This design was run with a modified .lib file in place of the original IHP SG13G2 PDK's. Gate delays, capacitances and power were changed (see the excerpt below), so these are not the results of the original IHP SG13G2. The PDK's .lef, .gds and wire RC files are unchanged.

===== config.mk =====
export PLATFORM = ihp-sg13g2
export DESIGN_NAME = motion_sequencer
export DESIGN_NICKNAME = d
export VERILOG_FILES = /design/src/rtl/motion_sequencer.sv
export SDC_FILE = /design/constraint.sdc
export NUM_CORES = 1
export LEC_CHECK = 0
export BUFFER_PORTS_ARGS = -buffer_cell sg13g2_buf_2
export CORE_MARGIN = 18
export CORE_UTILIZATION = 55
export DETAILED_ROUTE_END_ITERATION = 12
export LIB_FILES = /design/modified/sg13g2_stdcell_typ_1p20V_25C.lib
export PLACE_DENSITY = 0.75
export SLEW_MARGIN = 5
export SYNTH_ARGS = -nofsm -noshare
export SYNTH_HDL_FRONTEND = slang
export SYNTH_SLANG_ARGS = --single-unit

===== constraint.sdc =====
create_clock -name CLK -period 1.51 [get_ports CLK]
set_input_delay 0.151 -clock CLK [delete_from_list [all_inputs] [get_ports CLK]]
set_output_delay 0.151 -clock CLK [all_outputs]
set_load 0.05 [all_outputs]

===== src/rtl/motion_sequencer.sv =====
// Servo pose sequencer: fetches motion words from ROM, ramps three angle codes per frame and holds each pose.
// Targets are latched 3 cycles after START or STEP_PULSE. SEQ_SLEW_EN enables per-frame slew limiting; otherwise LOAD jumps to the target.
module motion_sequencer #(
    parameter int          ADDR_W     = 8,
    parameter int          STEP_MAX   = 4,
    parameter logic [7:0]  HOME_ANGLE = 8'd90
) (
    input  logic              CLK,
    input  logic              RST_N,
    input  logic              START,
    input  logic              STOP,
    input  logic              LOOP,
    input  logic              FRAME_TICK,
    output logic [ADDR_W-1:0] ROM_ADDR,
    input  logic [31:0]       ROM_DATA,
    output logic [7:0]        ANG1,
    output logic [7:0]        ANG2,
    output logic [7:0]        ANG3,
    output logic              BUSY,
    output logic              DONE,
    output logic              STEP_PULSE
);

    typedef enum logic [2:0] {
        S_IDLE, S_FETCH, S_WAIT, S_LOAD, S_MOVE, S_HOLD, S_DONE
    } state_t;

    localparam logic [7:0] STEP_C = 8'(STEP_MAX);

    state_t              state_q, state_d;
    logic [ADDR_W-1:0]   addr_q, addr_d;
    logic [7:0]          ang1_q, ang1_d, ang2_q, ang2_d, ang3_q, ang3_d;
    logic [7:0]          tgt1_q, tgt1_d, tgt2_q, tgt2_d, tgt3_q, tgt3_d;
    logic [7:0]          hold_q, hold_d;
    logic                pulse_q, pulse_d;
    logic                at_tgt;

    // Move one angle code toward its target by at most STEP_C, never overshooting.
    function automatic logic [7:0] slew(input logic [7:0] cur, input logic [7:0] tgt);
        logic [7:0] diff;
        if (tgt >= cur) begin
            diff = tgt - cur;
            return (diff > STEP_C) ? cur + STEP_C : tgt;
        end
        diff = cur - tgt;
        return (diff > STEP_C) ? cur - STEP_C : tgt;
    endfunction

    assign at_tgt = (ang1_q == tgt1_q) && (ang2_q == tgt2_q) && (ang3_q == tgt3_q);

    always_comb begin
        state_d = state_q;
        addr_d  = addr_q;
        ang1_d  = ang1_q;
        ang2_d  = ang2_q;
        ang3_d  = ang3_q;
        tgt1_d  = tgt1_q;
        tgt2_d  = tgt2_q;
        tgt3_d  = tgt3_q;
        hold_d  = hold_q;
        pulse_d = 1'b0;
        if (STOP) begin
            state_d = S_IDLE;
            addr_d  = '0;
            hold_d  = 8'd0;
        end else begin
            case (state_q)
                S_IDLE, S_DONE: begin
                    if (START) begin
                        addr_d  = '0;
                        state_d = S_FETCH;
                    end
                end
                S_FETCH: state_d = S_WAIT;
                S_WAIT:  state_d = S_LOAD;
                S_LOAD: begin
                    if (ROM_DATA[7:0] == 8'd0) begin
                        if (LOOP) begin
                            addr_d  = '0;
                            state_d = S_FETCH;
                        end else begin
                            state_d = S_DONE;
                        end
                    end else begin
                        tgt1_d  = ROM_DATA[31:24];
                        tgt2_d  = ROM_DATA[23:16];
                        tgt3_d  = ROM_DATA[15:8];
                        hold_d  = ROM_DATA[7:0];
                        state_d = S_MOVE;
`ifdef SEQ_SLEW_EN
                        // angles ramp toward the new targets in MOVE
`else
                        ang1_d  = ROM_DATA[31:24];
                        ang2_d  = ROM_DATA[23:16];
                        ang3_d  = ROM_DATA[15:8];
`endif
                    end
                end
                S_MOVE: begin
                    // Arrival check takes priority so a tick in that cycle is not spent.
                    if (at_tgt) begin
                        state_d = S_HOLD;
                    end else if (FRAME_TICK) begin
                        ang1_d = slew(ang1_q, tgt1_q);
                        ang2_d = slew(ang2_q, tgt2_q);
                        ang3_d = slew(ang3_q, tgt3_q);
                    end
                end
                S_HOLD: begin
                    if (FRAME_TICK) begin
                        hold_d = hold_q - 8'd1;
                        if (hold_q == 8'd1) begin
                            pulse_d = 1'b1;
                            addr_d  = addr_q + ADDR_W'(1);
                            state_d = S_FETCH;
                        end
                    end
                end
                default: state_d = S_IDLE;
            endcase
        end
    end

    always_ff @(posedge CLK) begin
        if (!RST_N) begin
            state_q <= S_IDLE;
            addr_q  <= '0;
            ang1_q  <= HOME_ANGLE;
            ang2_q  <= HOME_ANGLE;
            ang3_q  <= HOME_ANGLE;
            tgt1_q  <= HOME_ANGLE;
            tgt2_q  <= HOME_ANGLE;
            tgt3_q  <= HOME_ANGLE;
            hold_q  <= 8'd0;
            pulse_q <= 1'b0;
        end else begin
            state_q <= state_d;
            addr_q  <= addr_d;
            ang1_q  <= ang1_d;
            ang2_q  <= ang2_d;
            ang3_q  <= ang3_d;
            tgt1_q  <= tgt1_d;
            tgt2_q  <= tgt2_d;
            tgt3_q  <= tgt3_d;
            hold_q  <= hold_d;
            pulse_q <= pulse_d;
        end
    end

    assign ROM_ADDR   = addr_q;
    assign ANG1       = ang1_q;
    assign ANG2       = ang2_q;
    assign ANG3       = ang3_q;
    assign BUSY       = (state_q != S_IDLE) && (state_q != S_DONE);
    assign DONE       = (state_q == S_DONE);
    assign STEP_PULSE = pulse_q;

endmodule


===== ihp-sg13g2_excerpts/config.mk =====
# From ihp-sg13g2/config.mk (excerpt)
# The design's config.mk overrides what is set with ?=.
export DONT_USE_CELLS += \
sg13g2_lgcp_1 \
sg13g2_sighold \
sg13g2_slgcp_1 \
sg13g2_dfrbp_2
export IO_PLACER_V ?= Metal2
export IO_PLACER_H ?= Metal3
export MIN_ROUTING_LAYER    ?= Metal2
export MAX_ROUTING_LAYER    ?= Metal5

===== ihp-sg13g2_excerpts/tech.lef =====
# From ihp-sg13g2/lef/sg13g2_tech.lef (excerpt)
LAYER Metal1
  TYPE ROUTING ;
  DIRECTION HORIZONTAL ;
  PITCH 0.42 ;
  WIDTH 0.16 ;
END Metal1
LAYER Metal2
  TYPE ROUTING ;
  DIRECTION VERTICAL ;
  PITCH 0.48 ;
  WIDTH 0.20 ;
END Metal2
LAYER Metal3
  TYPE ROUTING ;
  DIRECTION HORIZONTAL ;
  PITCH 0.42 ;
  WIDTH 0.20 ;
END Metal3
LAYER Metal4
  TYPE ROUTING ;
  DIRECTION VERTICAL ;
  PITCH 0.48 ;
  WIDTH 0.20 ;
END Metal4
LAYER Metal5
  TYPE ROUTING ;
  DIRECTION HORIZONTAL ;
  PITCH 0.42 ;
  WIDTH 0.20 ;
END Metal5
# From ihp-sg13g2/lef/sg13g2_stdcell.lef (excerpt)
SITE CoreSite
  CLASS CORE ;
  SIZE 0.48 BY 3.78 ;
END CoreSite

===== ihp-sg13g2_excerpts/setRC.tcl =====
# From ihp-sg13g2/setRC.tcl (excerpt)
# Resistance in kohm and capacitance in pF, per um of wire. Final timing uses extracted values instead.
set_layer_rc -layer Metal2 -resistance 2.53519E-03 -capacitance 1.69121E-04
set_layer_rc -layer Metal3 -resistance 1.54329E-03 -capacitance 1.82832E-04
set_layer_rc -layer Metal4 -resistance 6.31424E-04 -capacitance 1.66454E-04
set_layer_rc -layer Metal5 -resistance 6.84051E-04 -capacitance 8.57431E-05
set_wire_rc -signal -resistance 2.07259E-03 -capacitance 1.73072E-04
set_wire_rc -clock -resistance 2.48603E-03 -capacitance 1.44812E-04

===== ihp-sg13g2_excerpts/modified/cells.lib =====
/* Modified .lib (not the original IHP SG13G2 values) */
/* Excerpt of the modified library that the flow read. It holds, for a selection of cell families,
   the type with the most instances after synthesis of run 1. Some cells of the worst setup path
   after layout of run 1 are included. Some of that path's arcs have their delay table, with only
   the index points near the path's slews and loads. Of an arc's conditions, only those that set its
   delay on the path are kept. Further tables are examples, with their first few index points only.
   Other cells, attributes and tables are omitted. */
/* /design/modified/sg13g2_stdcell_typ_1p20V_25C.lib (modified) */
library (sg13g2_stdcell_typ_1p20V_25C) {
  delay_model : table_lookup;
  capacitive_load_unit (1,pf);
  leakage_power_unit : "1pW";
  time_unit : "1ns";
  voltage_unit : "1V";
  nom_voltage : 1.2;
  power_lut_template (POWER_7x7ds1) {
    variable_1 : input_transition_time;
    variable_2 : total_output_net_capacitance;
  }
  lu_table_template (TIMING_DELAY_7x7ds1) {
    variable_1 : input_net_transition;
    variable_2 : total_output_net_capacitance;
  }
  power_lut_template (passive_POWER_7x1ds1) {
    variable_1 : input_transition_time;
  }
  cell (sg13g2_a21oi_1) {
    area : 9.072;
    cell_leakage_power : 84.713;
    pin (Y) {
      direction : "output";
      function : "!((A1*A2)+B1)";
    }
    pin (A1) {
      direction : "input";
      capacitance : 0.00283308;
    }
    pin (A2) {
      direction : "input";
      capacitance : 0.00286652;
    }
    pin (B1) {
      direction : "input";
      capacitance : 0.00270559;
    }
  }
  cell (sg13g2_a22oi_1) {
    area : 10.8486;
    pin (Y) {
      direction : "output";
      function : "!((A1*A2)+(B1*B2))";
      timing () {
        related_pin : "B1";
        timing_sense : negative_unate;
        timing_type : combinational;
        when : "(A1 * !A2)";
        cell_fall (TIMING_DELAY_7x7ds1) {
          index_1 ("0.0186, 0.0966, 0.174");
          index_2 ("0.001, 0.0234");
          values ( \
            "0.02986, 0.100717", \
            "0.0494562, 0.129029", \
            "0.0613697, 0.153031" \
          );
        }
      }
    }
    pin (A1) {
      direction : "input";
      capacitance : 0.00291739;
    }
    pin (A2) {
      direction : "input";
      capacitance : 0.00290995;
    }
    pin (B1) {
      direction : "input";
      capacitance : 0.0028556;
    }
    pin (B2) {
      direction : "input";
      capacitance : 0.00283447;
    }
  }
  cell (sg13g2_and2_1) {
    area : 9.072;
    cell_leakage_power : 152.747;
    pin (X) {
      direction : "output";
      function : "(A*B)";
    }
    pin (A) {
      direction : "input";
      capacitance : 0.00205947;
    }
    pin (B) {
      direction : "input";
      capacitance : 0.00205426;
    }
  }
  cell (sg13g2_and4_2) {
    area : 16.3296;
    pin (X) {
      direction : "output";
      function : "(A*B*C*D)";
      timing () {
        related_pin : "A";
        timing_sense : positive_unate;
        timing_type : combinational;
        cell_fall (TIMING_DELAY_7x7ds1) {
          index_1 ("0.0186, 0.0966, 0.174");
          index_2 ("0.001, 0.0468, 0.078");
          values ( \
            "0.0712516, 0.133032, 0.16639", \
            "0.108443, 0.171184, 0.204607", \
            "0.134169, 0.199238, 0.232839" \
          );
        }
      }
    }
    pin (A) {
      direction : "input";
      capacitance : 0.00192267;
    }
    pin (B) {
      direction : "input";
      capacitance : 0.00201899;
    }
    pin (C) {
      direction : "input";
      capacitance : 0.00201722;
    }
    pin (D) {
      direction : "input";
      capacitance : 0.00202265;
    }
  }
  cell (sg13g2_buf_1) {
    area : 7.2576;
    cell_leakage_power : 73.9124;
    pin (X) {
      direction : "output";
      function : "A";
    }
    pin (A) {
      direction : "input";
      capacitance : 0.00178808;
    }
  }
  cell (sg13g2_buf_2) {
    area : 9.072;
    pin (X) {
      direction : "output";
      function : "A";
      timing () {
        related_pin : "A";
        timing_sense : positive_unate;
        timing_type : combinational;
        cell_rise (TIMING_DELAY_7x7ds1) {
          index_1 ("0.0186, 0.0966");
          index_2 ("0.001, 0.0468");
          values ( \
            "0.0482187, 0.108534", \
            "0.0804172, 0.141662" \
          );
        }
      }
    }
    pin (A) {
      direction : "input";
      capacitance : 0.00206922;
    }
  }
  cell (sg13g2_dfrbpq_1) {
    area : 48.9888;
    cell_leakage_power : 301.204;
    pin (Q) {
      direction : "output";
      function : "IQ";
    }
    pin (CLK) {
      direction : "input";
      capacitance : 0.00227114;
      internal_power () {
        rise_power (passive_POWER_7x1ds1) {
          index_1 ("0.0186, 0.0966");
          values ( \
            "0.0149132, 0.0143917" \
          );
        }
      }
    }
    pin (D) {
      direction : "input";
      capacitance : 0.00116409;
    }
    pin (RESET_B) {
      direction : "input";
      capacitance : 0.00417106;
    }
    ff (IQ,IQN) {
      clear : "RESET_B'";
      clocked_on : "CLK";
      next_state : "D";
    }
  }
  cell (sg13g2_dfrbpq_2) {
    area : 50.8032;
    pin (Q) {
      direction : "output";
      function : "IQ";
      timing () {
        related_pin : "CLK";
        timing_sense : non_unate;
        timing_type : rising_edge;
        cell_fall (TIMING_DELAY_7x7ds1) {
          index_1 ("0.0186, 0.0966");
          index_2 ("0.001, 0.0468");
          values ( \
            "0.128433, 0.17646", \
            "0.157367, 0.205339" \
          );
        }
      }
    }
    pin (CLK) {
      direction : "input";
      capacitance : 0.00227883;
    }
    pin (D) {
      direction : "input";
      capacitance : 0.00116709;
    }
    pin (RESET_B) {
      direction : "input";
      capacitance : 0.00420719;
    }
    ff (IQ,IQN) {
      clear : "RESET_B'";
      clocked_on : "CLK";
      next_state : "D";
    }
  }
  cell (sg13g2_inv_1) {
    area : 5.4432;
    cell_leakage_power : 48.5125;
    pin (Y) {
      direction : "output";
      function : "!(A)";
      timing () {
        related_pin : "A";
        timing_sense : negative_unate;
        timing_type : combinational;
        cell_rise (TIMING_DELAY_7x7ds1) {
          index_1 ("0.0186, 0.0966");
          index_2 ("0.001, 0.0234");
          values ( \
            "0.0127501, 0.0526361", \
            "0.0246967, 0.078975" \
          );
        }
      }
    }
    pin (A) {
      direction : "input";
      capacitance : 0.00240866;
    }
  }
  cell (sg13g2_mux2_1) {
    area : 18.144;
    cell_leakage_power : 145.34;
    pin (X) {
      direction : "output";
      function : "(!S*A0)+(S*A1)";
      timing () {
        related_pin : "A0";
        timing_sense : positive_unate;
        timing_type : combinational;
        cell_rise (TIMING_DELAY_7x7ds1) {
          index_1 ("0.0186, 0.0966, 0.174");
          index_2 ("0.001, 0.0234, 0.039");
          values ( \
            "0.0614324, 0.116346, 0.150862", \
            "0.0890472, 0.144219, 0.178811", \
            "0.107839, 0.163705, 0.198408" \
          );
        }
      }
    }
    pin (A0) {
      direction : "input";
      capacitance : 0.00275274;
    }
    pin (A1) {
      direction : "input";
      capacitance : 0.00285576;
    }
    pin (S) {
      direction : "input";
      capacitance : 0.00499981;
    }
  }
  cell (sg13g2_nand2_1) {
    area : 7.2576;
    cell_leakage_power : 84.4954;
    pin (Y) {
      direction : "output";
      function : "!(A*B)";
      internal_power () {
        related_pin : "B";
        rise_power (POWER_7x7ds1) {
          index_1 ("0.0186, 0.0966, 0.174");
          index_2 ("0.001, 0.0234, 0.039");
          values ( \
            "0.00253196, 0.00272346, 0.00269143", \
            "0.00233394, 0.00254677, 0.00255351", \
            "0.00248495, 0.00246672, 0.00251489" \
          );
        }
      }
    }
    pin (A) {
      direction : "input";
      capacitance : 0.00230874;
    }
    pin (B) {
      direction : "input";
      capacitance : 0.0023825;
    }
  }
  cell (sg13g2_nand2b_2) {
    area : 14.5152;
    pin (Y) {
      direction : "output";
      function : "!(!A_N*B)";
      timing () {
        related_pin : "A_N";
        timing_sense : positive_unate;
        timing_type : combinational;
        cell_fall (TIMING_DELAY_7x7ds1) {
          index_1 ("0.0186, 0.0966");
          index_2 ("0.001, 0.0468");
          values ( \
            "0.0564231, 0.126116", \
            "0.0819993, 0.151843" \
          );
        }
      }
    }
    pin (A_N) {
      direction : "input";
      capacitance : 0.00175974;
    }
    pin (B) {
      direction : "input";
      capacitance : 0.00449253;
    }
  }
  cell (sg13g2_nor2_1) {
    area : 7.2576;
    cell_leakage_power : 101.167;
    pin (Y) {
      direction : "output";
      function : "!(A+B)";
    }
    pin (A) {
      direction : "input";
      capacitance : 0.00307109;
    }
    pin (B) {
      direction : "input";
      capacitance : 0.00294825;
    }
  }
  cell (sg13g2_nor2_2) {
    area : 10.8864;
    pin (Y) {
      direction : "output";
      function : "!(A+B)";
      timing () {
        related_pin : "A";
        timing_sense : negative_unate;
        timing_type : combinational;
        cell_rise (TIMING_DELAY_7x7ds1) {
          index_1 ("0.0186, 0.0966, 0.174");
          index_2 ("0.0234, 0.039, 0.0648");
          values ( \
            "0.103017, 0.147013, 0.219454", \
            "0.132791, 0.177559, 0.25041", \
            "0.155908, 0.203288, 0.277589" \
          );
        }
      }
    }
    pin (A) {
      direction : "input";
      capacitance : 0.00586135;
    }
    pin (B) {
      direction : "input";
      capacitance : 0.00566036;
    }
  }
  cell (sg13g2_o21ai_1) {
    area : 9.072;
    cell_leakage_power : 159.566;
    pin (Y) {
      direction : "output";
      function : "!((A1+A2)*B1)";
      timing () {
        related_pin : "A2";
        timing_sense : negative_unate;
        timing_type : combinational;
        cell_rise (TIMING_DELAY_7x7ds1) {
          index_1 ("0.0186, 0.0966, 0.174");
          index_2 ("0.001, 0.0234");
          values ( \
            "0.0608232, 0.225019", \
            "0.0914133, 0.262072", \
            "0.112884, 0.298267" \
          );
        }
      }
      internal_power () {
        related_pin : "B1";
        rise_power (POWER_7x7ds1) {
          index_1 ("0.0186, 0.0966, 0.174");
          index_2 ("0.001, 0.0234");
          values ( \
            "0.00229577, 0.00299195", \
            "0.00208786, 0.002672", \
            "0.00228886, 0.0024759" \
          );
        }
      }
    }
    pin (A1) {
      direction : "input";
      capacitance : 0.00370871;
    }
    pin (A2) {
      direction : "input";
      capacitance : 0.00367466;
    }
    pin (B1) {
      direction : "input";
      capacitance : 0.00353059;
    }
  }
  cell (sg13g2_or2_1) {
    area : 9.072;
    cell_leakage_power : 85.0223;
    pin (X) {
      direction : "output";
      function : "(A+B)";
    }
    pin (A) {
      direction : "input";
      capacitance : 0.00212313;
    }
    pin (B) {
      direction : "input";
      capacitance : 0.00197552;
    }
  }
  cell (sg13g2_or4_1) {
    area : 14.5152;
    pin (X) {
      direction : "output";
      function : "(A+B+C+D)";
      timing () {
        related_pin : "D";
        timing_sense : positive_unate;
        timing_type : combinational;
        cell_rise (TIMING_DELAY_7x7ds1) {
          index_1 ("0.0966, 0.174, 0.3294, 0.6408");
          index_2 ("0.001, 0.0234, 0.039");
          values ( \
            "0.0935999, 0.160265, 0.203472", \
            "0.116751, 0.184816, 0.227923", \
            "0.149355, 0.220672, 0.263737", \
            "0.193148, 0.273657, 0.31641" \
          );
        }
      }
    }
    pin (A) {
      direction : "input";
      capacitance : 0.00222555;
    }
    pin (B) {
      direction : "input";
      capacitance : 0.00214755;
    }
    pin (C) {
      direction : "input";
      capacitance : 0.00211938;
    }
    pin (D) {
      direction : "input";
      capacitance : 0.00204877;
    }
  }
  cell (sg13g2_tiehi) {
    area : 7.2576;
    cell_leakage_power : 51.0982;
    pin (L_HI) {
      direction : "output";
      function : "1";
    }
  }
  cell (sg13g2_xnor2_1) {
    area : 14.5152;
    cell_leakage_power : 239.563;
    pin (Y) {
      direction : "output";
      function : "!(A^B)";
      timing () {
        related_pin : "A";
        timing_sense : non_unate;
        timing_type : combinational;
        cell_rise (TIMING_DELAY_7x7ds1) {
          index_1 ("0.0186, 0.0966");
          index_2 ("0.001, 0.0234");
          values ( \
            "0.0337256, 0.115577", \
            "0.0508014, 0.135521" \
          );
        }
      }
    }
    pin (A) {
      direction : "input";
      capacitance : 0.00494718;
    }
    pin (B) {
      direction : "input";
      capacitance : 0.00447771;
    }
  }
}

(results with the modified .lib)
; ---- Word level (Yosys, flattened, before mapping)
; Index checks and enable logic that the tools add are counted.
[word_totals]
out_inout_bits = 35
regBits = 68
in_bits = 38
[classes]
eq_ne = 20
bitwise_logic = 5
n_mux = 56
addsub = 14
order_cmp = 9
reduce_logical = 17
[op_table]
columns = op, count
row1 = two-way mux 8 bit, 28
row2 = one-hot mux 8 bit (2 select lines), 4
row3 = "> comparator 8 x 3 -> 1 bit, second input constant", 6
row4 = subtractor 8 bit, 6
row5 = "adder 8 x 3 -> 8 bit, second input constant", 3
row6 = == test 8 bit, 3
row7 = greater-or-equal comparator 8 bit, 3
row8 = one-hot mux 8 bit (3 select lines), 1
row9 = "subtractor 8 x 3 -> 8 bit, second input constant", 3
row10 = two-way mux 3 bit, 6
row11 = "!= test 2 bit, second input constant", 9
row12 = one-hot mux 3 bit (6 select lines), 1
row13 = two-way mux 1 bit, 16
row14 = "== test 3 bit, second input constant", 3
row15 = "adder 8 x 1 -> 8 bit, second input constant", 1
row16 = "== test 8 x 1 -> 1 bit, second input constant", 1
row17 = logical NOT 8 bit, 1
row18 = "subtractor 8 x 1 -> 8 bit, second input constant", 1
row19 = "== test 3 x 2 -> 1 bit, second input constant", 2
row20 = AND reduction 3 bit, 2
row21 = AND reduction 6 bit, 1
row22 = nonzero test 3 bit, 2
row23 = NOT 1 bit, 5
row24 = AND reduction 5 bit, 1
row25 = other kinds (8), 12

; ---- Longest topological paths before layout
; Gate-level depths: netlist of run 1.
[depth]
word_depth = 10
ltp_mapped = 14
mapped_depth_nobuf = 10

; ---- Worst setup path after synthesis of run 1
; OpenSTA, ideal clock, no wires.
[synth_timing]
path_type = flip-flop to flip-flop
from = register ang3_q[2], in the netlist ANG3[2]
to = register ang3_q[7], in the netlist ANG3[7]
setup_slack_ns = -0.112
synth_period_minus_slack_ns = 1.622
stages_incl_launch_ff = 15
arrival_ns = 1.524
path_buffers = 4
cell_sequence = dfrbpq_1 -> buf_8 -> nor2b_2 -> nor3_2 -> or4_1 -> buf_8 -> and4_1 -> or4_1 -> and4_1 -> buf_8 -> or2_1 -> buf_8 -> o21ai_1 -> a221oi_1 -> o21ai_1
[synth_via]
elab_chain_cells = 10
[synth_lines]
columns = element, line_no
row1 = start: declaration, 32  ; logic [7:0] ang1_q, ang1_d, ang2_q, ang2_d, ang3_q, ang3_d;
row2 = start signal: assignment, 141  ; ang3_q <= ang3_d;
row3 = "parallel branches: the longest is 10 deep, another holds subtractor 8 bit", --
; Parallel ways; which one is timed is not known. The select of a mux whose other input is x is not followed.
; A chain may end at the register's enable or synchronous reset.

; ---- Final worst setup path of run 1
[layout_timing]
from = register ang3_q[0], in the netlist ANG3[0]
to = register ang3_q[5], in the netlist ANG3[5]
; The elaborated chain is that of the path after synthesis.

; ---- The excerpt's cells in the synthesized netlist of run 1
[synth_cells_by_type]
columns = cell_type, count, area_um2
row1 = o21ai_1, 96, 870.9
row2 = nand2_1, 94, 682.2
row3 = nor2_1, 83, 602.4
row4 = dfrbpq_1, 68, 3331.2
row5 = a21oi_1, 65, 589.7
row6 = buf_1, 59, 428.2
row7 = inv_1, 40, 217.7
row8 = xnor2_1, 37, 537.1
row9 = a22oi_1, 28, 303.8
row10 = buf_2, 21, 190.5
row11 = and2_1, 20, 181.4
row12 = mux2_1, 13, 235.9
row13 = or2_1, 12, 108.9
row14 = or4_1, 6, 87.1
row15 = nor2_2, 6, 65.3
row16 = nand2b_2, 1, 14.5
row17 = tiehi, 1, 7.3
row18 = types not in the excerpt (21), 296, 3505.4
row19 = all cells, 946, 11959.5

; ---- Cell delays on the worst setup path of the routed design of run 1
; Loads are pin plus wire capacitance. Wire resistance can move a delay away from a plain table lookup.
[layout_launch]
path_type = flip-flop to flip-flop
launch_clk_at_ns = 0.2224
[layout_arcs]
columns = cell_type, arc, edge_in_out, input_wire_delay_ns, in_slew_ns, load_pF, arc_delay_ns, t_out_ns
row1 = dfrbpq_2, CLK -> Q, rise -> fall, 0.0000, 0.0211, 0.0200, 0.1493, 0.3717
row2 = nand2b_2, A_N -> Y, fall -> fall, 0.0001, 0.0333, 0.0196, 0.0894, 0.4611
row3 = a221oi_1, B2 -> Y, fall -> rise, 0.0005, 0.0487, 0.0156, 0.1890, 0.6506
row4 = or4_1, D -> X, rise -> rise, 0.0002, 0.1914, 0.0188, 0.1744, 0.8251
row5 = buf_2, A -> X, rise -> rise, 0.0005, 0.0867, 0.0099, 0.0881, 0.9138
row6 = a21oi_2, A2 -> Y, rise -> fall, 0.0002, 0.0291, 0.0030, 0.0371, 0.9510
row7 = or4_1, D -> X, fall -> fall, 0.0000, 0.0279, 0.0036, 0.1521, 1.1032
row8 = and4_2, A -> X, fall -> fall, 0.0000, 0.0427, 0.0178, 0.1054, 1.2086
row9 = nor2_2, A -> Y, fall -> rise, 0.0002, 0.0414, 0.0347, 0.1437, 1.3525
row10 = buf_1, A -> X, rise -> rise, 0.0003, 0.1527, 0.0073, 0.1004, 1.4532
row11 = a22oi_1, B1 -> Y, rise -> fall, 0.0001, 0.0367, 0.0077, 0.0561, 1.5095
row12 = o21ai_1, A2 -> Y, fall -> rise, 0.0001, 0.0628, 0.0058, 0.1141, 1.6237
row13 = o21ai_1, A2 -> Y, rise -> fall, 0.0001, 0.1014, 0.0043, 0.0823, 1.7060
[layout_capture]
arrival_ns = 1.7061
required_time_ns = 1.6377
setup_slack_ns = -0.0684

(results with the modified .lib)
==> results_dict.tcl, run 1 <==
set metrics [dict create \
    numCtsBuffers 17 \
    htreeDepth 4 \
    port_buffers 72 \
    wl_um 28700 \
    io_pins 73 \
    synth.cell_area_um2 12000 \
    slew_headroom_pct 87.3 \
    num_tap_cells 0 \
    outcome "finished with violations" \
    dp_cells 1099 \
    placed_cell_area_um2 12900 \
    wl_per_cell_um 24.5 \
    grt_max_degree 17 \
    arrival_ps 1710 \
    clock-root-buffer "buf_8" \
    fmax_mhz 634 \
    diodes 0 \
    clk_pin_slew_ps 20 \
    slowest_stage "a221oi_1" \
    cp-start-kind "flop" \
    nNetsFinal 1196 \
    hold_path.class "primary input to flop" \
    setup_violations 5 \
    stdcell_area_um2 14200 \
    netlist_instances 946 \
    p_total_mw 6.78 \
    powerDensity_nw_per_um2 476 \
    grt_first_pass_wirelength_um 43800 \
    cts_tree "built" \
    worst_slack_ps -68.4 \
    num_vias 7395 \
    ys.flop_type "dfrbpq_1" \
    synth.distinct_cells 38 \
    insertion_delay_ps 230 \
    ctsHoldBuffers 0 \
    start_util_pct 56.7 \
    ant_nets 0 \
    rsz0062_at_grt "yes" \
    syn_avg_cell_area_um2 12.6 \
    gp_congestion 0.506 \
    layout.cells.most_common_list "buf_1, buf_2, o21ai_1" \
    antenna_found_initial 0 \
    hold_viol_final 0 \
    firstDrtPassIters 5 \
    seq_area_frac_synth_pct 27.9 \
    clockBufferDepth 2 \
    yosysWarnings 1 \
    cap_viol_max_count 0 \
    end_kind "flop" \
    tightest_slew_ps 318 \
    period_needed_ps 1580 \
    fin_skew_ps 7.50 \
    die_h_um 183 \
    fin_cells 1168 \
    syn_to_final_growth_pct 19.0 \
    path_max_fanout 7 \
    dp_hpwl_um 22000 \
    viasPerCell 6.33 \
    max_stage_delay_ps 190 \
    dp_slack_ps -178 \
    worst-setup-path-type "flop to flop" \
    drt_iter0_markers 530 \
    overflow 0 \
    num_rows 38 \
    drive_gt1_share_pct 15.4 \
    violations "max-fanout violations, negative setup slack" \
    drc 0 \
    cp.required_ps 1640 \
    final_common_cell "buf_1" \
    synth_seq_cells 68 \
    grt_pass1_vias 7014 \
    leakagePower_nw 441 \
    num-fill-cells 1100 \
    period_share_pct 105 \
    rrSetupSlack_ps -70 \
    ir_drop_mv 16.0 \
    drv_slew 0 \
    critical_path.cell_chain "nand2b_2 > a221oi_1 > or4_1 > buf_2 > a21oi_2 > or4_1 > and4_2 > nor2_2 > buf_1 > a22oi_1 > o21ai_1 > o21ai_1" \
    clock_sinks 68 \
    die-area_um2 33700 \
    coreArea_um2 21100 \
    drv_fanout 1 \
    grt.total_usage_pct 11.2 \
    die_w_um 183 \
]
[power by group]
part           internal (mW)  switching, mW
combinational          0.107          0.110
sequential              3.18        0.00242
clock                   2.78          0.591
[kinds of logic after synthesis]
group                  synth area share, %
multiplexers                          2.14
AND/OR/NAND/NOR                       33.1
XOR/XNOR                              5.10
other                               0.0607
flip-flops                            27.9
AO/OA/AOI/OAI                         21.5
buffers and inverters                 10.2
[worst paths after layout]
check                                              end  cells after the start                    from
worst max-delay path              ANG3[5]$_SDFFE_PN0P_                     12    ANG3[0]$_SDFFE_PN0P_
worst min-delay path            tgt1_q[2]$_SDFFE_PN0P_                      3            ROM_DATA[26]
worst max register to register    ANG3[5]$_SDFFE_PN0P_                     12    ANG3[0]$_SDFFE_PN0P_
worst min register to register  hold_q[7]$_SDFFE_PP0P_                      2  hold_q[7]$_SDFFE_PP0P_
[synth_stat cells, types with 32 or more instances]
cell / instances / area, µm²
a21oi_1: 65 / 590
o21ai_1: 96 / 871
inv_1: 40 / 218
xnor2_1: 37 / 537
a221oi_1: 32 / 464
buf_1: 59 / 428
nand2b_1: 36 / 327
nor2_1: 83 / 602
nand3_1: 35 / 318
dfrbpq_1: 68 / 3330
nand2_1: 94 / 682
[metrics by stage]
stage / TNS (ps) / hold WS [ps] / utilization [%]
finish: -213 / 65.3 / 67.5
global route: -986 / 41.9 / 67.5
CTS: 0 / 32.7 / 65.6
detailed placement: -3690 / 224 / 61.3
global placement: -2710 / 222 / 61.3
floorplan: -40.1 / 209 / -
[metal layers]
| metal | wire, µm | track usage, % |
|---|---|---|
| Metal3 | 12500 | 17.3 |
| Metal5 | 27 | 0 |
| Metal2 | 14100 | 28.6 |
| Metal4 | 2100 | 0.107 |
[critical path, delay by kind of cell, from the launching register on]
family	cells	cell delay (ps)
AOI/OAI and AO/OA	5	480
buffers and inverters	2	190
DFF	1	150
and+or+nand+nor	5	660
[final cells by class]
cell class	count	area (µm²)	share of cell area, %
clock buffers	17	749	5.27
multi-input cells	739	7520	52.8
flip-flops and latches	68	3360	23.6
tie cells	68	494	3.47
inverters	41	225	1.58
repair buffers	223	1820	12.8
clock inverters	12	65.3	0.459
[sequential cells by signal, indices dropped and copies added (netlist names)]
name,count
ANG2,8
tgt2_q,8
ANG3,8
state_q,3
tgt3_q,8
ROM_ADDR,8
hold_q,8
tgt1_q,8
STEP_PULSE,1
ANG1,8
[what timing repair did]
item                       in CTS  in global routing
gates resized for setup         8                 47
setup buffers                   7                 34
pin swaps                       7                 43
setup endpoints to repair      45                 43
No activity file was read; power rests on OpenSTA's default activity.
==> inputs of run 2 (changes only) <==
--- a/config.mk
+++ b/config.mk
@@ -10,7 +10,8 @@
 export CORE_UTILIZATION = 55
 export DETAILED_ROUTE_END_ITERATION = 12
 export LIB_FILES = /design/modified/sg13g2_stdcell_typ_1p20V_25C.lib
-export PLACE_DENSITY = 0.75
+export PLACE_DENSITY_LB_ADDON = 0.1
+export RECOVER_POWER = 25
 export SLEW_MARGIN = 5
 export SYNTH_ARGS = -nofsm -noshare
 export SYNTH_HDL_FRONTEND = slang
(results with the modified .lib)
==> run 2 against run 1 <==
- the run still ends with max-fanout violations, negative setup slack unresolved
- critical path depth did not move
- global-route usage is essentially flat
- via count up 2.0%
- non-clock buffer count increased by 26
- sequential power hardly changed
- cell count rose by 2.5%
- clock-buffer cell count increased by 3
- total power rose by 0.69%
- highest routed layer unchanged
==> results_dict.tcl, run 2 (synthesis gave the netlist of run 1 again) <==
set metrics [dict create \
    outcome "finished with violations" \
    violations "max-fanout violations, negative setup slack" \
    htreeDepth 4 \
    overflow 0 \
    r2r-start "ANG3[0]$_SDFFE_PN0P_" \
    dp_slack_ps -4.48 \
    r2r_end "ANG3[3]$_SDFFE_PN1P_" \
    worst-setup-path-type "flop to flop" \
    viasPerCell 6.30 \
    grt_pass1_vias 7083 \
    numCtsBuffers 17 \
    cts_tree "built" \
    drc 0 \
    crit_path_frequent_cell "buf_1" \
    wl_metal2_um 14100 \
    num_rows 38 \
    leakagePower_nw 416 \
    insertion_delay_ps 220 \
    slew_headroom_pct 86.4 \
    period_share_pct 102 \
    p_total_mw 6.82 \
    gp_congestion 0.508 \
    cp_top_family "simple AND/OR/NAND/NOR gates" \
    wl_metal4_um 1930 \
    slowest_stage "or4_1" \
    crit_buf_inv 3 \
    powerDensity_nw_per_um2 471 \
    layout.cells.most_common_list "buf_1, o21ai_1, nand2_1" \
    cp.required_ps 1640 \
    nNetsFinal 1222 \
    rsz0062_at_grt "yes" \
    final_core_util_pct 68.7 \
    antenna_found_initial 0 \
    dp_cells 1114 \
    arrival_ps 1660 \
    ant_nets 0 \
    tightest_slew_ps 342 \
    crit_start "ANG3[0]$_SDFFE_PN0P_" \
    drive_gt1_share_pct 15.0 \
    setup_violations 6 \
    worstRegToRegCells 12 \
    rrSetupSlack_ps -30 \
    cap_viol_max_count 0 \
    dr_wl_metal3_um 12800 \
    max_stage_delay_ps 210 \
    wl_per_cell_um 24.1 \
    firstDrtPassIters 4 \
    num_tap_cells 0 \
    final_common_cell "buf_1" \
    path_depth 12 \
    hold_viol_final 0 \
    ir_drop_mv 7.93 \
    period_needed_ps 1540 \
    clk_pin_slew_ps 20 \
    critical_path.cell_chain "nor2b_2 > o21ai_1 > buf_1 > buf_1 > buf_1 > nand3_1 > a221oi_1 > and4_2 > or2_2 > nor3_2 > or4_1 > a22oi_1" \
    syn_to_final_growth_pct 21.3 \
    hold_path.class "primary input to flop" \
    port_buffers 72 \
    grt.total_usage_pct 11.2 \
    clockBufferDepth 2 \
    cp-start-kind "flop" \
    worst_slack_ps -26.4 \
    clock-root-buffer "buf_8" \
    num_vias 7546 \
    grt_first_pass_wirelength_um 44300 \
    clock_sinks 68 \
    fin_skew_ps 3.40 \
    wl_um 28900 \
    diodes 0 \
    dp_hpwl_um 22400 \
    endpoint "ANG3[3]$_SDFFE_PN1P_" \
    io_pins 73 \
    coreArea_um2 21100 \
    die_w_um 183 \
    fmax_mhz 651 \
    die-area_um2 33700 \
    path_max_fanout 5 \
    worst_hold_slack_ps 62.9 \
    drv_fanout 1 \
    drv_slew 0 \
    start_util_pct 56.7 \
    drt_iter0_markers 540 \
    end_kind "flop" \
    fin_cells 1197 \
    grt_max_degree 17 \
    die_h_um 183 \
]
run 2: cell count changes in the layout (fill, tap and decap cells not counted), moves of 4 or more:
cell     previous run  this run
buf_1             123       157
nor4_1             11         7
a21oi_2             9         4
buf_2              98        91
nor4_2              3         7
a21oi_1            59        64
run 2: final cells by class:
class	instances	area, µm²
fillers	1162	6600
repair buffers	249	2030
clock buffers	20	771
tie cells	68	494
inverters	41	225
clock inverters	12	65.3
multi-input cells	739	7560
flip-flops and latches	68	3360
run 2: layer usage:
metal | up-vias | track usage [%] | part of all wire, %
Metal1 | 3772 | - | -
Metal2 | 3470 | 27.6 | 49
Metal4 | 2 | 0.187 | 6.7
Metal3 | 302 | 18.1 | 44
Metal5 | - | 0 | 0.017
run 2: tightest hold or removal path, delay by kind of cell:
kind,cells,cell delay [ps]
AO/OA/AOI/OAI,1,30
buffers and inverters,1,50
AND/OR/NAND/NOR,1,20
run 2: stage by stage:
step / TNS [ps] / area, µm²
after CTS: 0 / 13900
after global placement: 0 / 13000
final: -76.7 / 14500
after detailed placement: -4.48 / 13000
after global routing: -1100 / 14500
after floorplan: -40.1 / 12500
run 2: repair_timing:
item / in CTS / in global routing
cloned: 0 / 0
gates resized for setup: 1 / 57
endpoints found under the setup margin: 4 / 45
hold buffers: 0 / 0
setup buffers: 1 / 51
pin swaps: 1 / 60
run 2: power by group:
part / switching (mW) / internal [mW] / total [mW]
clock: 0.590 / 2.82 / 3.41
combinational: 0.111 / 0.115 / 0.226
sequential: 0.00215 / 3.18 / 3.19
run 2: worst min path at each step:
stage,startpoint,to,slack [ps],cells past startpoint
after floorplan,hold_q[7]$_SDFFE_PP0P_,hold_q[7]$_SDFFE_PP0P_,210,2
after global placement,hold_q[7]$_SDFFE_PP0P_,hold_q[7]$_SDFFE_PP0P_,220,2
after detailed placement,hold_q[7]$_SDFFE_PP0P_,hold_q[7]$_SDFFE_PP0P_,230,2
after CTS,ROM_DATA[23],tgt2_q[7]$_SDFFE_PN0P_,40,3
after global routing,ROM_DATA[29],tgt1_q[5]$_SDFFE_PN0P_,40,3
final,ROM_DATA[23],tgt2_q[7]$_SDFFE_PN0P_,60,3
==> inputs of run 3 (changes only) <==
--- a/config.mk
+++ b/config.mk
@@ -12,6 +12,7 @@
 export LIB_FILES = /design/modified/sg13g2_stdcell_typ_1p20V_25C.lib
 export PLACE_DENSITY_LB_ADDON = 0.1
 export RECOVER_POWER = 25
+export REMOVE_ABC_BUFFERS = 1
 export SLEW_MARGIN = 5
 export SYNTH_ARGS = -nofsm -noshare
 export SYNTH_HDL_FRONTEND = slang
(results with the modified .lib)
==> run 3 against run 2 <==
- the run still ends with max-fanout violations, negative setup slack unresolved
- register-to-register slack better by 20 ps
- combinational power down 2%
- total power down 0.17%
- clock power about the same
- non-clock buffer count down 5
- maximum frequency up 1.3%
- die area unchanged
- clock-buffer cell count down 3
- largest power group unchanged
==> results_dict.tcl, run 3 (synthesis gave the netlist of run 1 again) <==
set metrics [dict create \
    outcome "finished with violations" \
    violations "max-fanout violations, negative setup slack" \
    viasPerCell 6.21 \
    hold_viol_final 0 \
    rsz0062_at_grt "yes" \
    cp-start-kind "flop" \
    syn_to_final_growth_pct 20.6 \
    power.switching_uw 734 \
    share_comb_of_total_power_pct 3.2 \
    die-area_um2 33700 \
    clock-root-buffer "buf_8" \
    ctsHoldBuffers 0 \
    drv_fanout 1 \
    fin_skew_ps 4.49 \
    switching_share_pct 10.8 \
    io_pins 73 \
    grt_first_pass_wirelength_um 43500 \
    dp_cells 1100 \
    overflow 0 \
    drt_iter0_markers 478 \
    setup_violations 1 \
    period_share_pct 100 \
    diodes 0 \
    period_needed_ps 1520 \
    insertion_delay_ps 220 \
    worst_slack_ps -6.34 \
    cts_tree "built" \
    dp_hpwl_um 21200 \
    grt_pass1_vias 7022 \
    leakagePower_nw 421 \
    cap_viol_max_count 0 \
    antenna_found_initial 0 \
    p_seq_share_pct 46.7 \
    path_max_fanout 8 \
    numCtsBuffers 17 \
    htreeDepth 4 \
    start_util_pct 56.7 \
    wl_per_cell_um 23.6 \
    powerDensity_nw_per_um2 472 \
    hold_path_depth 3 \
    grt_max_degree 17 \
    gp_congestion 0.503 \
    clkPwrFrac_pct 50.0 \
    num_vias 7383 \
    clockBufferDepth 2 \
    nNetsFinal 1217 \
    fmax_mhz 659 \
    coreArea_um2 21100 \
    wl_um 28100 \
    die_w_um 183 \
    worst-setup-path-type "flop to flop" \
    firstDrtPassIters 5 \
    hold_path.class "primary input to flop" \
    drv_slew 0 \
    worstRegToRegCells 14 \
    arrival_ps 1630 \
    final_common_cell "buf_1" \
    clock_sinks 68 \
    num_tap_cells 0 \
    layout.cells.most_common_list "buf_1, o21ai_1, nand2_1" \
    ant_nets 0 \
    grt.total_usage_pct 10.9 \
    num_rows 38 \
    ir_drop_mv 20.0 \
    die_h_um 183 \
    tightest_slew_ps 253 \
    internal_power_mw 6.08 \
    slew_headroom_pct 89.9 \
    clk_pin_slew_ps 20 \
    port_buffers 72 \
    drive_gt1_share_pct 14.0 \
    cp.required_ps 1630 \
    fin_cells 1189 \
    p_total_mw 6.81 \
    end_kind "flop" \
    num-fill-cells 1149 \
    dp_slack_ps -13.1 \
    drc 0 \
]
## run 3: changes by cell type in the layout (fill, tap and decap cells not counted), sizes merged
| cell | previous run | this run |
|---|---|---|
| buf | 269 | 261 |
## run 3: final cells by class
class | count | area (µm²) | share of cell area [%]
clock buffers | 17 | 749 | 5.20
multi-input cells | 739 | 7560 | 52.4
inverters | 41 | 227 | 1.57
repair buffers | 244 | 1970 | 13.7
clock inverters | 12 | 65.3 | 0.453
tie cells | 68 | 494 | 3.42
flip-flops and latches | 68 | 3360 | 23.3
## run 3: power by group through the flow
stage / registers [mW] / clock network [mW] / logic [mW]
finish: 3.18 / 3.41 / 0.221
global route: 3.18 / 3.50 / 0.242
CTS: 3.18 / 3.42 / 0.204
detailed placement: 3.20 / 0 / 0.203
global placement: 3.20 / 0 / 0.203
floorplan: 3.20 / 0 / 0.0931
## run 3: timing repair
action                                  in CTS  in global routing
endpoints found under the setup margin       5                 43
gates resized for setup                      3                 59
pin swaps                                    5                 56
setup buffers                                5                 56
## run 3: worst paths after layout
path / slack [ps] / end / start
min reg2reg: 230 / hold_q[6]$_SDFFE_PP0P_ / hold_q[6]$_SDFFE_PP0P_
max: -6 / ANG3[0]$_SDFFE_PN0P_ / ANG3[0]$_SDFFE_PN0P_
min: 60 / tgt2_q[7]$_SDFFE_PN0P_ / ROM_DATA[23]
max reg2reg: -6 / ANG3[0]$_SDFFE_PN0P_ / ANG3[0]$_SDFFE_PN0P_
## run 3: metrics by stage
stage	hold WS, ps	cell area, µm²	TNS, ps	utilization, %
4_1_cts	50.4	13800	0	65.4
6_report	61.7	14400	-6.34	68.3
3_3_place_gp	226	12900	0	61.3
5_1_grt	51.0	14400	-1220	68.3
3_5_place_dp	231	12900	-17.8	61.3
2_1_floorplan	207	11500	-11540	-
## run 3: critical path, stage by stage (launching register included)
cell and delay, ps:
dfrbpq_2 150, nor2b_2 100, o21ai_1 60, buf_2 80, buf_1 60, a221oi_1 120
o21ai_1 130, and2_1 110, o21ai_1 110, nand3_1 80, buf_8 80, buf_1 60
nor2_2 60, o21ai_1 90, a221oi_1 100
## run 3: layer usage
metal,track usage [%],vias up,wire length (µm),part of all wire (%)
Metal5,0,-,0,0
Metal1,-,3754,-,-
Metal2,27.1,3359,14300,51
Metal4,0.147,0,1510,5.4
Metal3,17.3,270,12300,44
